<file path="src/rtl/nmcu_mem_arbiter_if.sv">
// nmcu_mem_arbiter_if: bundle of the arbiter's requester-side and memory-side buses.
//   requester side : req_sel, req_w, req_addr, req_wdata (flattened, requester k at
//                    [k*W +: W]), req_ready, req_rdata (shared)
//   memory side    : mem_sel, mem_w, mem_addr, mem_wdata, mem_rdata, mem_ready
//   status         : grant (one-hot owner), timeout_err, err_idx
// modport slave is taken by the arbiter; modport master is the environment
// (requesters plus memory) that drives the arbiter.
interface nmcu_mem_arbiter_if #(
  parameter int unsigned NUM_REQ       = 4,
  parameter int unsigned ADDR_WIDTH    = 16,
  parameter int unsigned DATABUS_WIDTH = 32
);
  logic [NUM_REQ-1:0]               req_sel;
  logic [NUM_REQ-1:0]               req_w;
  logic [NUM_REQ*ADDR_WIDTH-1:0]    req_addr;
  logic [NUM_REQ*DATABUS_WIDTH-1:0] req_wdata;
  logic [NUM_REQ-1:0]               req_ready;
  logic [DATABUS_WIDTH-1:0]         req_rdata;
  logic                             mem_sel;
  logic                             mem_w;
  logic [ADDR_WIDTH-1:0]            mem_addr;
  logic [DATABUS_WIDTH-1:0]         mem_wdata;
  logic [DATABUS_WIDTH-1:0]         mem_rdata;
  logic                             mem_ready;
  logic [NUM_REQ-1:0]               grant;
  logic                             timeout_err;
  logic [$clog2(NUM_REQ)-1:0]       err_idx;

  modport master (
    output req_sel, req_w, req_addr, req_wdata, mem_rdata, mem_ready,
    input  req_ready, req_rdata, mem_sel, mem_w, mem_addr, mem_wdata,
           grant, timeout_err, err_idx
  );

  modport slave (
    input  req_sel, req_w, req_addr, req_wdata, mem_rdata, mem_ready,
    output req_ready, req_rdata, mem_sel, mem_w, mem_addr, mem_wdata,
           grant, timeout_err, err_idx
  );
endinterface

</file>
<file path="src/rtl/nmcu_mem_arbiter.sv">
// nmcu_mem_arbiter: round-robin arbiter sharing one memory port among NUM_REQ
// requesters using the NMCU single-transaction handshake. One access at a time,
// followed by one idle RELEASE cycle.
// Ports:
//   clk  - clock, rising edge
//   rst  - synchronous active-high reset
//   bus  - nmcu_mem_arbiter_if.slave (requester ports, memory port, grant/error status)
// Optional feature: define ARB_TIMEOUT_EN to enable the grant watchdog
// (TIMEOUT_CYCLES); otherwise timeout_err and err_idx are tied to 0.
module nmcu_mem_arbiter #(
  parameter int unsigned NUM_REQ        = 4,
  parameter int unsigned ADDR_WIDTH     = 16,
  parameter int unsigned DATABUS_WIDTH  = 32,
  parameter int unsigned TIMEOUT_CYCLES = 255
) (
  input logic              clk,
  input logic              rst,
  nmcu_mem_arbiter_if.slave bus
);

  localparam int unsigned IDX_W = $clog2(NUM_REQ);

  localparam logic [1:0] ST_IDLE    = 2'd0;
  localparam logic [1:0] ST_BUSY    = 2'd1;
  localparam logic [1:0] ST_RELEASE = 2'd2;

  // Reject parameter sets the design is not built for.
  if (NUM_REQ < 2 || NUM_REQ > 8 || TIMEOUT_CYCLES < 1) begin : g_bad_cfg
    $error("nmcu_mem_arbiter: unsupported NUM_REQ or TIMEOUT_CYCLES");
  end

  logic [1:0]               state, state_next;
  logic [IDX_W-1:0]         gnt_idx, gnt_idx_next;
  logic [IDX_W-1:0]         rr_ptr, rr_ptr_next;
  logic [IDX_W-1:0]         rr_adv;
  logic [IDX_W-1:0]         cand;
  logic                     found;

  logic                     mem_sel;
  logic                     mem_w;
  logic [ADDR_WIDTH-1:0]    mem_addr;
  logic [DATABUS_WIDTH-1:0] mem_wdata;
  logic [NUM_REQ-1:0]       req_ready;
  logic [DATABUS_WIDTH-1:0] req_rdata;
  logic [NUM_REQ-1:0]       grant;

`ifdef ARB_TIMEOUT_EN
  localparam int unsigned CNT_W = ($clog2(TIMEOUT_CYCLES) > 8) ? $clog2(TIMEOUT_CYCLES) : 8;
  logic [CNT_W-1:0]         cnt, cnt_next;
  logic                     timeout_err, timeout_err_next;
  logic [IDX_W-1:0]         err_idx, err_idx_next;
`endif

  // State and bookkeeping registers.
  always_ff @(posedge clk) begin
    if (rst) begin
      state   <= ST_IDLE;
      gnt_idx <= '0;
      rr_ptr  <= '0;
`ifdef ARB_TIMEOUT_EN
      cnt         <= '0;
      timeout_err <= 1'b0;
      err_idx     <= '0;
`endif
    end else begin
      state   <= state_next;
      gnt_idx <= gnt_idx_next;
      rr_ptr  <= rr_ptr_next;
`ifdef ARB_TIMEOUT_EN
      cnt         <= cnt_next;
      timeout_err <= timeout_err_next;
      err_idx     <= err_idx_next;
`endif
    end
  end

  // Next-state selection and the combinational memory/requester muxes.
  always_comb begin
    state_next   = state;
    gnt_idx_next = gnt_idx;
    rr_ptr_next  = rr_ptr;
    cand         = '0;
    found        = 1'b0;
    mem_sel      = 1'b0;
    mem_w        = 1'b0;
    mem_addr     = '0;
    mem_wdata    = '0;
    req_ready    = '0;
    req_rdata    = '0;
    grant        = '0;
    rr_adv       = (gnt_idx == IDX_W'(NUM_REQ - 1)) ? '0 : gnt_idx + IDX_W'(1);
`ifdef ARB_TIMEOUT_EN
    cnt_next         = cnt;
    timeout_err_next = 1'b0;
    err_idx_next     = err_idx;
`endif

    case (state)
      ST_IDLE: begin
        // First active requester at or after rr_ptr, wrapping.
        for (int unsigned i = 0; i < NUM_REQ; i++) begin
          cand = IDX_W'((32'(rr_ptr) + i) % NUM_REQ);
          if (!found && bus.req_sel[cand]) begin
            found        = 1'b1;
            gnt_idx_next = cand;
            state_next   = ST_BUSY;
          end
        end
`ifdef ARB_TIMEOUT_EN
        cnt_next = '0;
`endif
      end

      ST_BUSY: begin
        mem_sel            = 1'b1;
        grant[gnt_idx]     = 1'b1;
        mem_w              = bus.req_w[gnt_idx];
        req_rdata          = bus.mem_rdata;
        req_ready[gnt_idx] = bus.mem_ready;
        for (int unsigned k = 0; k < NUM_REQ; k++) begin
          if (IDX_W'(k) == gnt_idx) begin
            mem_addr  = bus.req_addr[k*ADDR_WIDTH +: ADDR_WIDTH];
            mem_wdata = bus.req_wdata[k*DATABUS_WIDTH +: DATABUS_WIDTH];
          end
        end

        // Completion wins over abandonment and over the watchdog.
        if (bus.mem_ready) begin
          rr_ptr_next = rr_adv;
          state_next  = ST_RELEASE;
        end else if (!bus.req_sel[gnt_idx]) begin
          rr_ptr_next = rr_adv;
          state_next  = ST_IDLE;
        end else begin
`ifdef ARB_TIMEOUT_EN
          if (cnt == CNT_W'(TIMEOUT_CYCLES - 1)) begin
            rr_ptr_next      = rr_adv;
            state_next       = ST_RELEASE;
            timeout_err_next = 1'b1;
            err_idx_next     = gnt_idx;
          end else begin
            cnt_next = cnt + CNT_W'(1);
          end
`endif
        end
      end

      ST_RELEASE: state_next = ST_IDLE;

      default: state_next = ST_IDLE;
    endcase
  end

  assign bus.mem_sel   = mem_sel;
  assign bus.mem_w     = mem_w;
  assign bus.mem_addr  = mem_addr;
  assign bus.mem_wdata = mem_wdata;
  assign bus.req_ready = req_ready;
  assign bus.req_rdata = req_rdata;
  assign bus.grant     = grant;

`ifdef ARB_TIMEOUT_EN
  assign bus.timeout_err = timeout_err;
  assign bus.err_idx     = err_idx;
`else
  assign bus.timeout_err = 1'b0;
  assign bus.err_idx     = '0;
`endif

endmodule
</file>
<file path="src/flat_wrapper.sv">
// flat-port wrapper written by rule: the top's interface ports become plain ports
module nmcu_mem_arbiter_flat 
#(
  parameter int unsigned NUM_REQ        = 4,
  parameter int unsigned ADDR_WIDTH     = 16,
  parameter int unsigned DATABUS_WIDTH  = 32,
  parameter int unsigned TIMEOUT_CYCLES = 255
)
  (clk, rst, bus_req_sel, bus_req_w, bus_req_addr, bus_req_wdata, bus_mem_rdata, bus_mem_ready, bus_req_ready, bus_req_rdata, bus_mem_sel, bus_mem_w, bus_mem_addr, bus_mem_wdata, bus_grant, bus_timeout_err, bus_err_idx);
  nmcu_mem_arbiter_if #(.NUM_REQ(NUM_REQ), .ADDR_WIDTH(ADDR_WIDTH), .DATABUS_WIDTH(DATABUS_WIDTH)) bus_i ();
  input logic clk;
  input logic rst;
  input wire logic [$bits(bus_i.req_sel)-1:0] bus_req_sel;
  input wire logic [$bits(bus_i.req_w)-1:0] bus_req_w;
  input wire logic [$bits(bus_i.req_addr)-1:0] bus_req_addr;
  input wire logic [$bits(bus_i.req_wdata)-1:0] bus_req_wdata;
  input wire logic [$bits(bus_i.mem_rdata)-1:0] bus_mem_rdata;
  input wire logic [$bits(bus_i.mem_ready)-1:0] bus_mem_ready;
  output wire logic [$bits(bus_i.req_ready)-1:0] bus_req_ready;
  output wire logic [$bits(bus_i.req_rdata)-1:0] bus_req_rdata;
  output wire logic [$bits(bus_i.mem_sel)-1:0] bus_mem_sel;
  output wire logic [$bits(bus_i.mem_w)-1:0] bus_mem_w;
  output wire logic [$bits(bus_i.mem_addr)-1:0] bus_mem_addr;
  output wire logic [$bits(bus_i.mem_wdata)-1:0] bus_mem_wdata;
  output wire logic [$bits(bus_i.grant)-1:0] bus_grant;
  output wire logic [$bits(bus_i.timeout_err)-1:0] bus_timeout_err;
  output wire logic [$bits(bus_i.err_idx)-1:0] bus_err_idx;
  assign bus_i.req_sel = bus_req_sel;
  assign bus_i.req_w = bus_req_w;
  assign bus_i.req_addr = bus_req_addr;
  assign bus_i.req_wdata = bus_req_wdata;
  assign bus_i.mem_rdata = bus_mem_rdata;
  assign bus_i.mem_ready = bus_mem_ready;
  assign bus_req_ready = bus_i.req_ready;
  assign bus_req_rdata = bus_i.req_rdata;
  assign bus_mem_sel = bus_i.mem_sel;
  assign bus_mem_w = bus_i.mem_w;
  assign bus_mem_addr = bus_i.mem_addr;
  assign bus_mem_wdata = bus_i.mem_wdata;
  assign bus_grant = bus_i.grant;
  assign bus_timeout_err = bus_i.timeout_err;
  assign bus_err_idx = bus_i.err_idx;
  nmcu_mem_arbiter #(.NUM_REQ(NUM_REQ), .ADDR_WIDTH(ADDR_WIDTH), .DATABUS_WIDTH(DATABUS_WIDTH), .TIMEOUT_CYCLES(TIMEOUT_CYCLES)) u_core (.clk(clk), .rst(rst), .bus(bus_i));
endmodule
</file>
<file path="config.mk">
export PLATFORM = asap7
export DESIGN_NAME = nmcu_mem_arbiter_flat
export DESIGN_NICKNAME = d
export VERILOG_FILES = /design/src/rtl/nmcu_mem_arbiter_if.sv /design/src/rtl/nmcu_mem_arbiter.sv /design/src/flat_wrapper.sv
export SDC_FILE = /design/constraint.sdc
export NUM_CORES = 1
export LEC_CHECK = 0
export ABC_CLOCK_PERIOD_IN_PS = 640
export BUFFER_PORTS_ARGS = -buffer_cell BUFx2_ASAP7_75t_R
export CAP_MARGIN = 20
export CORE_ASPECT_RATIO = 2
export CORE_UTILIZATION = 42
export CORNER = TC
export CTS_BUF_LIST = BUFx4_ASAP7_75t_R
export DETAILED_ROUTE_END_ITERATION = 12
export GPL_TIMING_DRIVEN = 0
export PLACE_DENSITY = 0.9
export SETUP_SLACK_MARGIN = 20.0
export SLEW_MARGIN = 15
export SYNTH_ARGS = -nofsm -noshare
export SYNTH_HDL_FRONTEND = slang
export SYNTH_SLANG_ARGS = --single-unit
</file>
<file path="constraint.sdc">
# times in ps, capacitances in fF
create_clock -name clk -period 640 [get_ports clk]
set_input_delay 128 -clock clk [delete_from_list [all_inputs] [get_ports clk]]
set_output_delay 128 -clock clk [all_outputs]
set_load 1 [all_outputs]
</file>
* Word-level counts from Yosys, hierarchy flattened
Index checks and enable logic that the tools add are counted.
** Cells by class
- Equal/unequal tests :: 8
- Bitwise operators :: 1
- $lt $le $gt $ge :: 6
- Mux-type cells :: 49
- $add $sub $neg :: 4
- Reduce and logical (&&, ||, !) cells :: 13
** Operator list (count)
- $mux W32 :: 6
- $mux W16 :: 5
- $mux W2 :: 13
- $lt A2 B3 Y1 const B :: 5
- $mux W1 :: 15
- $bmux W1 S2 :: 6
- $mux W4 :: 2
- $reduce_and A2 Y1 :: 3
- $ne A5 B1 Y1 const B :: 1
- $add A2 B1 Y2 const B :: 2
- $add A2 B2 Y2 const B :: 2
- $and A4 B4 Y4 :: 1
- $eq A2 B2 Y1 const A :: 2
- $logic_and A1 B1 Y1 :: 4
- $logic_not A2 Y1 :: 2
- $pmux W2 S2 :: 1
- $reduce_bool A4 Y1 :: 1
- $logic_not A1 Y1 :: 3
- $ne A3 B3 Y1 const B :: 1
- $demux W1 S2 :: 1
- $eq A1 B2 Y1 const A :: 1
- $eq A2 B1 Y1 const B :: 1
- $eq A2 B2 Y1 const B :: 1
- $ge A2 B1 Y1 const B :: 1
- $ne A2 B2 Y1 const B :: 1
** Storage, ports and cells
- Input port bits :: 235
- Logic and storage cells :: 84
- Register bits :: 6
- Output and inout bits :: 93

* Longest topological paths before layout
- Depth in word-level cells :: 16
- Mapped depth :: 6
- Depth with buffers taken out :: 5

* Worst setup path after synthesis
OpenSTA, ideal clock, no wires.
- Path kind :: input port to output port
- Start :: input port bus_req_wdata[33]
- End :: output port bus_mem_wdata[1]
- Slack :: 291.9 ps
- Buffers on the path :: 0
- Arrival time :: 220.1 ps
- Stages :: 4
- Cells stage by stage :: AND2x2 > AO21x1 > OR2x2 > OA211x2
** Between the ends
- Word-level cells in the longest chain between the ends :: 4
** Ends and longest elaborated chain
- start, declared :: line flat_wrapper.sv:16 : input wire logic [$bits(bus_i.req_wdata)-1:0] bus_req_wdata;
- $mux W32 (3 in series) :: line nmcu_mem_arbiter.sv:121 : if (IDX_W'(k) == gnt_idx) begin
- $mux W32 :: line nmcu_mem_arbiter.sv:98 : case (state)
- end, declared :: line flat_wrapper.sv:24 : output wire logic [$bits(bus_i.mem_wdata)-1:0] bus_mem_wdata;
No other way between the ends.

* Worst setup path after layout
- Start :: register u_core.gnt_idx[1]
- End :: output port bus_mem_wdata[11]
** Between the ends
- Word-level cells in the longest chain between the ends :: 6
** Ends and longest elaborated chain
- start, declared :: line nmcu_mem_arbiter.sv:33 : logic [IDX_W-1:0] gnt_idx, gnt_idx_next;
- start signal, assigned :: line nmcu_mem_arbiter.sv:67 : gnt_idx <= gnt_idx_next;
- $logic_not A2 Y1 :: line nmcu_mem_arbiter.sv:121
- $mux W32 (3 in series) :: line nmcu_mem_arbiter.sv:121
- $mux W32 (*) :: line nmcu_mem_arbiter.sv:121
- $mux W32 (*) :: line nmcu_mem_arbiter.sv:98
Every way passes the cells marked *; elsewhere a longest branch is shown, timed or not.

==> flow_summary_export.csv <==
group,metric,value,unit
synthesis,syn_area,40.9,um2
layout,multi_input_area,34.8,um2
clock_network,cts-resized-gates,0,
timing,max_freq,2260,MHz
critical_path,cp_data_arrival_time,315,ps
pwr,seqPwrFrac,0.074,
clock_network,clkSlewWorstSetupHoldPaths,11,ps
critical_path,critPathLaunchType,"register",
timing,slew_viol_final,0,
synthesis,synth_ff_type,"DFFHQNx1",
synthesis,yosys_warnings,1,
timing,worst_hold_slack,85.3,ps
synthesis,syn_avg_cell_area,0.0930,um2
floorplanning,die_y,16.0,um
layout,area_growth,65.9,%
timing,slew_headroom,0.750,
layout,stdcell_count,871,
layout,fin_nets,1006,
critical_path,path_max_fanout,10,
floorplanning,core_area,95.2,um2
timing,worst_pin_slew,80.1,ps
timing,finalSetupViolCount,0,
timing,fin_crit_sh,0.692,
pwr,clockPowerShare,0.055,
floorplanning,die_area,143,um2
clock_network,cts-root-buf,"BUFx4",
routing,firstDrtPassIters,4,
clock_network,cts_buffers,3,
critical_path,end_kind,"output port",
layout,fillers,558,
routing,post_drt_wl_per_cell,1.99,um
placement,dp.final_hpwl,1560,um
pwr,p_switching,83.7,uW
critical_path,required,512,ps
routing,first_iter_violations,99,
hold_path,hold_class,"reg -> reg",
clock_network,cts.sinks,6,
clock_network,insertion_delay,45,ps
pwr,p_sw_frac,0.381,
synthesis,async_flop_share,0,
layout,drive_gt1_frac,0.759,
pwr,p_total,220,uW
routing,viasPerCell,6.37,
critical_path,slowest_stage,"DFFHQNx1",
synthesis,synth_cell_types,26,
routing,totalWireLength,1730,um
floorplanning,start_util,0.430,
clock_network,cts_buffer_depth,2,
floorplanning,placementRows,51,
timing,hold_viol,0,
global_routing,grtUsageTotal,0.140,
clock_network,cts_setup_buffers,0,
placement,io_buffers,324,
layout,mostFrequentLayoutCells,"368 x BUFx2, 101 x AND2x2, 101 x AO21x1",
floorplanning,ios,328,
synthesis,synth_cells,440,
synthesis,synth-seq-cells,6,
outcome,status,"complete, no violations",
synthesis,yosysSeqAreaShare,0.0428,
timing,fin_skew,0.848,ps
placement,place.gp.congestion,0.603,
critical_path,path_cells,"BUFx2, BUFx2, AND2x2, AO21x1, OA211x2, BUFx2",
clock_network,htreeDepth,1,
pwr,irDropWorstVdd,0.746,mV
critical_path,crit_top_cell,"BUFx2",
floorplanning,die_w,8.98,um
critical_path,slowest_delay,80,ps
pwr,p_int,136,uW
timing,rsz0062_at_grt,"no",
critical_path,path_class,"reg -> out",
routing,drc,0,
clock_network,cts_hold_buf,0,
layout,antenna_cells,0,
global_routing,grt_max_degree,11,
clock_network,cts_tree,"done",
timing,setup-tns-final,0,ps
pwr,p_leak,0.0639,uW
pwr,power.density,3230,mW/mm2
layout,final_core_util,0.714,
global_routing,grt_pass1_vias,5663,
timing,period_needed,443,ps
routing,ant_nets,0,
run,cap_violations,0,
routing,vias,5552,
layout,layout_commonest_cell,"BUFx2",
pwr,pwr-share-comb,0.871,
placement,placedCellCount,868,
global_routing,grt_pass1_wl,2610,um
global_routing,overflow,0,
layout,seqCellArea,1.75,um2
critical_path,regToRegSetupSlack,378,ps
[cells by family after synthesis]
kind of cell | Yosys count | synth area share
buffers and inverters | 60 | 0.105
other | 1 | 0.00107
xor gates and xnor gates | 1 | 0.00392
AOI/OAI and AO/OA | 161 | 0.391
DFF | 6 | 0.0428
and+or+nand+nor | 211 | 0.456
[worst max-delay path, delay by kind of cell, from the launching register on]
kind	cells	cell delay, ps
compound gates	2	55
simple gates	1	27
flops	1	80
buf+inv	3	105
[through the flow]
stage | instance area [um2] | setup slack (ps)
2_1_floorplan | 41.0 | 292
3_3_place_gp | 67.6 | 245
3_5_place_dp | 67.6 | 243
4_1_cts | 67.9 | 194
5_1_grt | 67.9 | 183
6_report | 67.9 | 197
[power by group through the flow]
stage               sequential (uW)  clock (uW)  combinational (uW)
detailed placement             16.5           0                 191
finish                         16.2        12.0                 191
global placement               16.4           0                 188
floorplan                      15.9           0                 131
CTS                            16.3        12.2                 191
global route                   16.4        12.5                 199
[state kept, by name, indices dropped and copies added, names as in the netlist]
name / cells
u_core.rr_ptr: 2
u_core.gnt_idx: 2
u_core.state: 2
[synth_stat cells (all sizes together), types with 2 or more instances]
| cell type | number | area share |
|---|---|---|
| INV | 11 | 0.012 |
| AO221 | 2 | 0.0071 |
| OR2 | 50 | 0.11 |
| NOR2 | 4 | 0.0086 |
| AND4 | 7 | 0.017 |
| OA211 | 53 | 0.15 |
| NAND2 | 4 | 0.0086 |
| AND3 | 38 | 0.081 |
| OR4 | 3 | 0.0075 |
| OR3 | 3 | 0.0064 |
| BUF | 49 | 0.093 |
| AO21 | 101 | 0.22 |
| DFFHQN | 6 | 0.043 |
| AND2 | 101 | 0.22 |
[layer usage]
| metal | vias to the layer above | GRT usage | wire length, um |
|---|---|---|---|
| M7 | - | 0 | 0 |
| M6 | 0 | 0 | 0 |
| M5 | 6 | 0.0794 | 159 |
| M4 | 160 | 0.0916 | 314 |
| M3 | 535 | 0.293 | 810 |
| M2 | 2652 | 0.218 | 446 |
| M1 | 2199 | - | - |
[area by class of cell]
| type | instances | area share |
|---|---|---|
| multi-input combinational | 373 | 0.513 |
| clock buffer | 3 | 0.00451 |
| tie | 3 | 0.00193 |
| inverter | 11 | 0.00751 |
| buffer | 49 | 0.0558 |
| sequential | 6 | 0.0258 |
| timing repair buffer | 324 | 0.348 |
| tap | 102 | 0.0438 |
[worst paths after layout]
kind	start	endpoint	cells past startpoint
worst min-delay path	u_core.rr_ptr[0]	u_core.gnt_idx[0]	2
worst max-delay path	u_core.gnt_idx[1]	bus_mem_wdata[11]	6
worst max register to register	u_core.gnt_idx[1]	u_core.rr_ptr[0]	6
worst min register to register	u_core.rr_ptr[0]	u_core.gnt_idx[0]	2
Power figures use the tool's default switching activity.
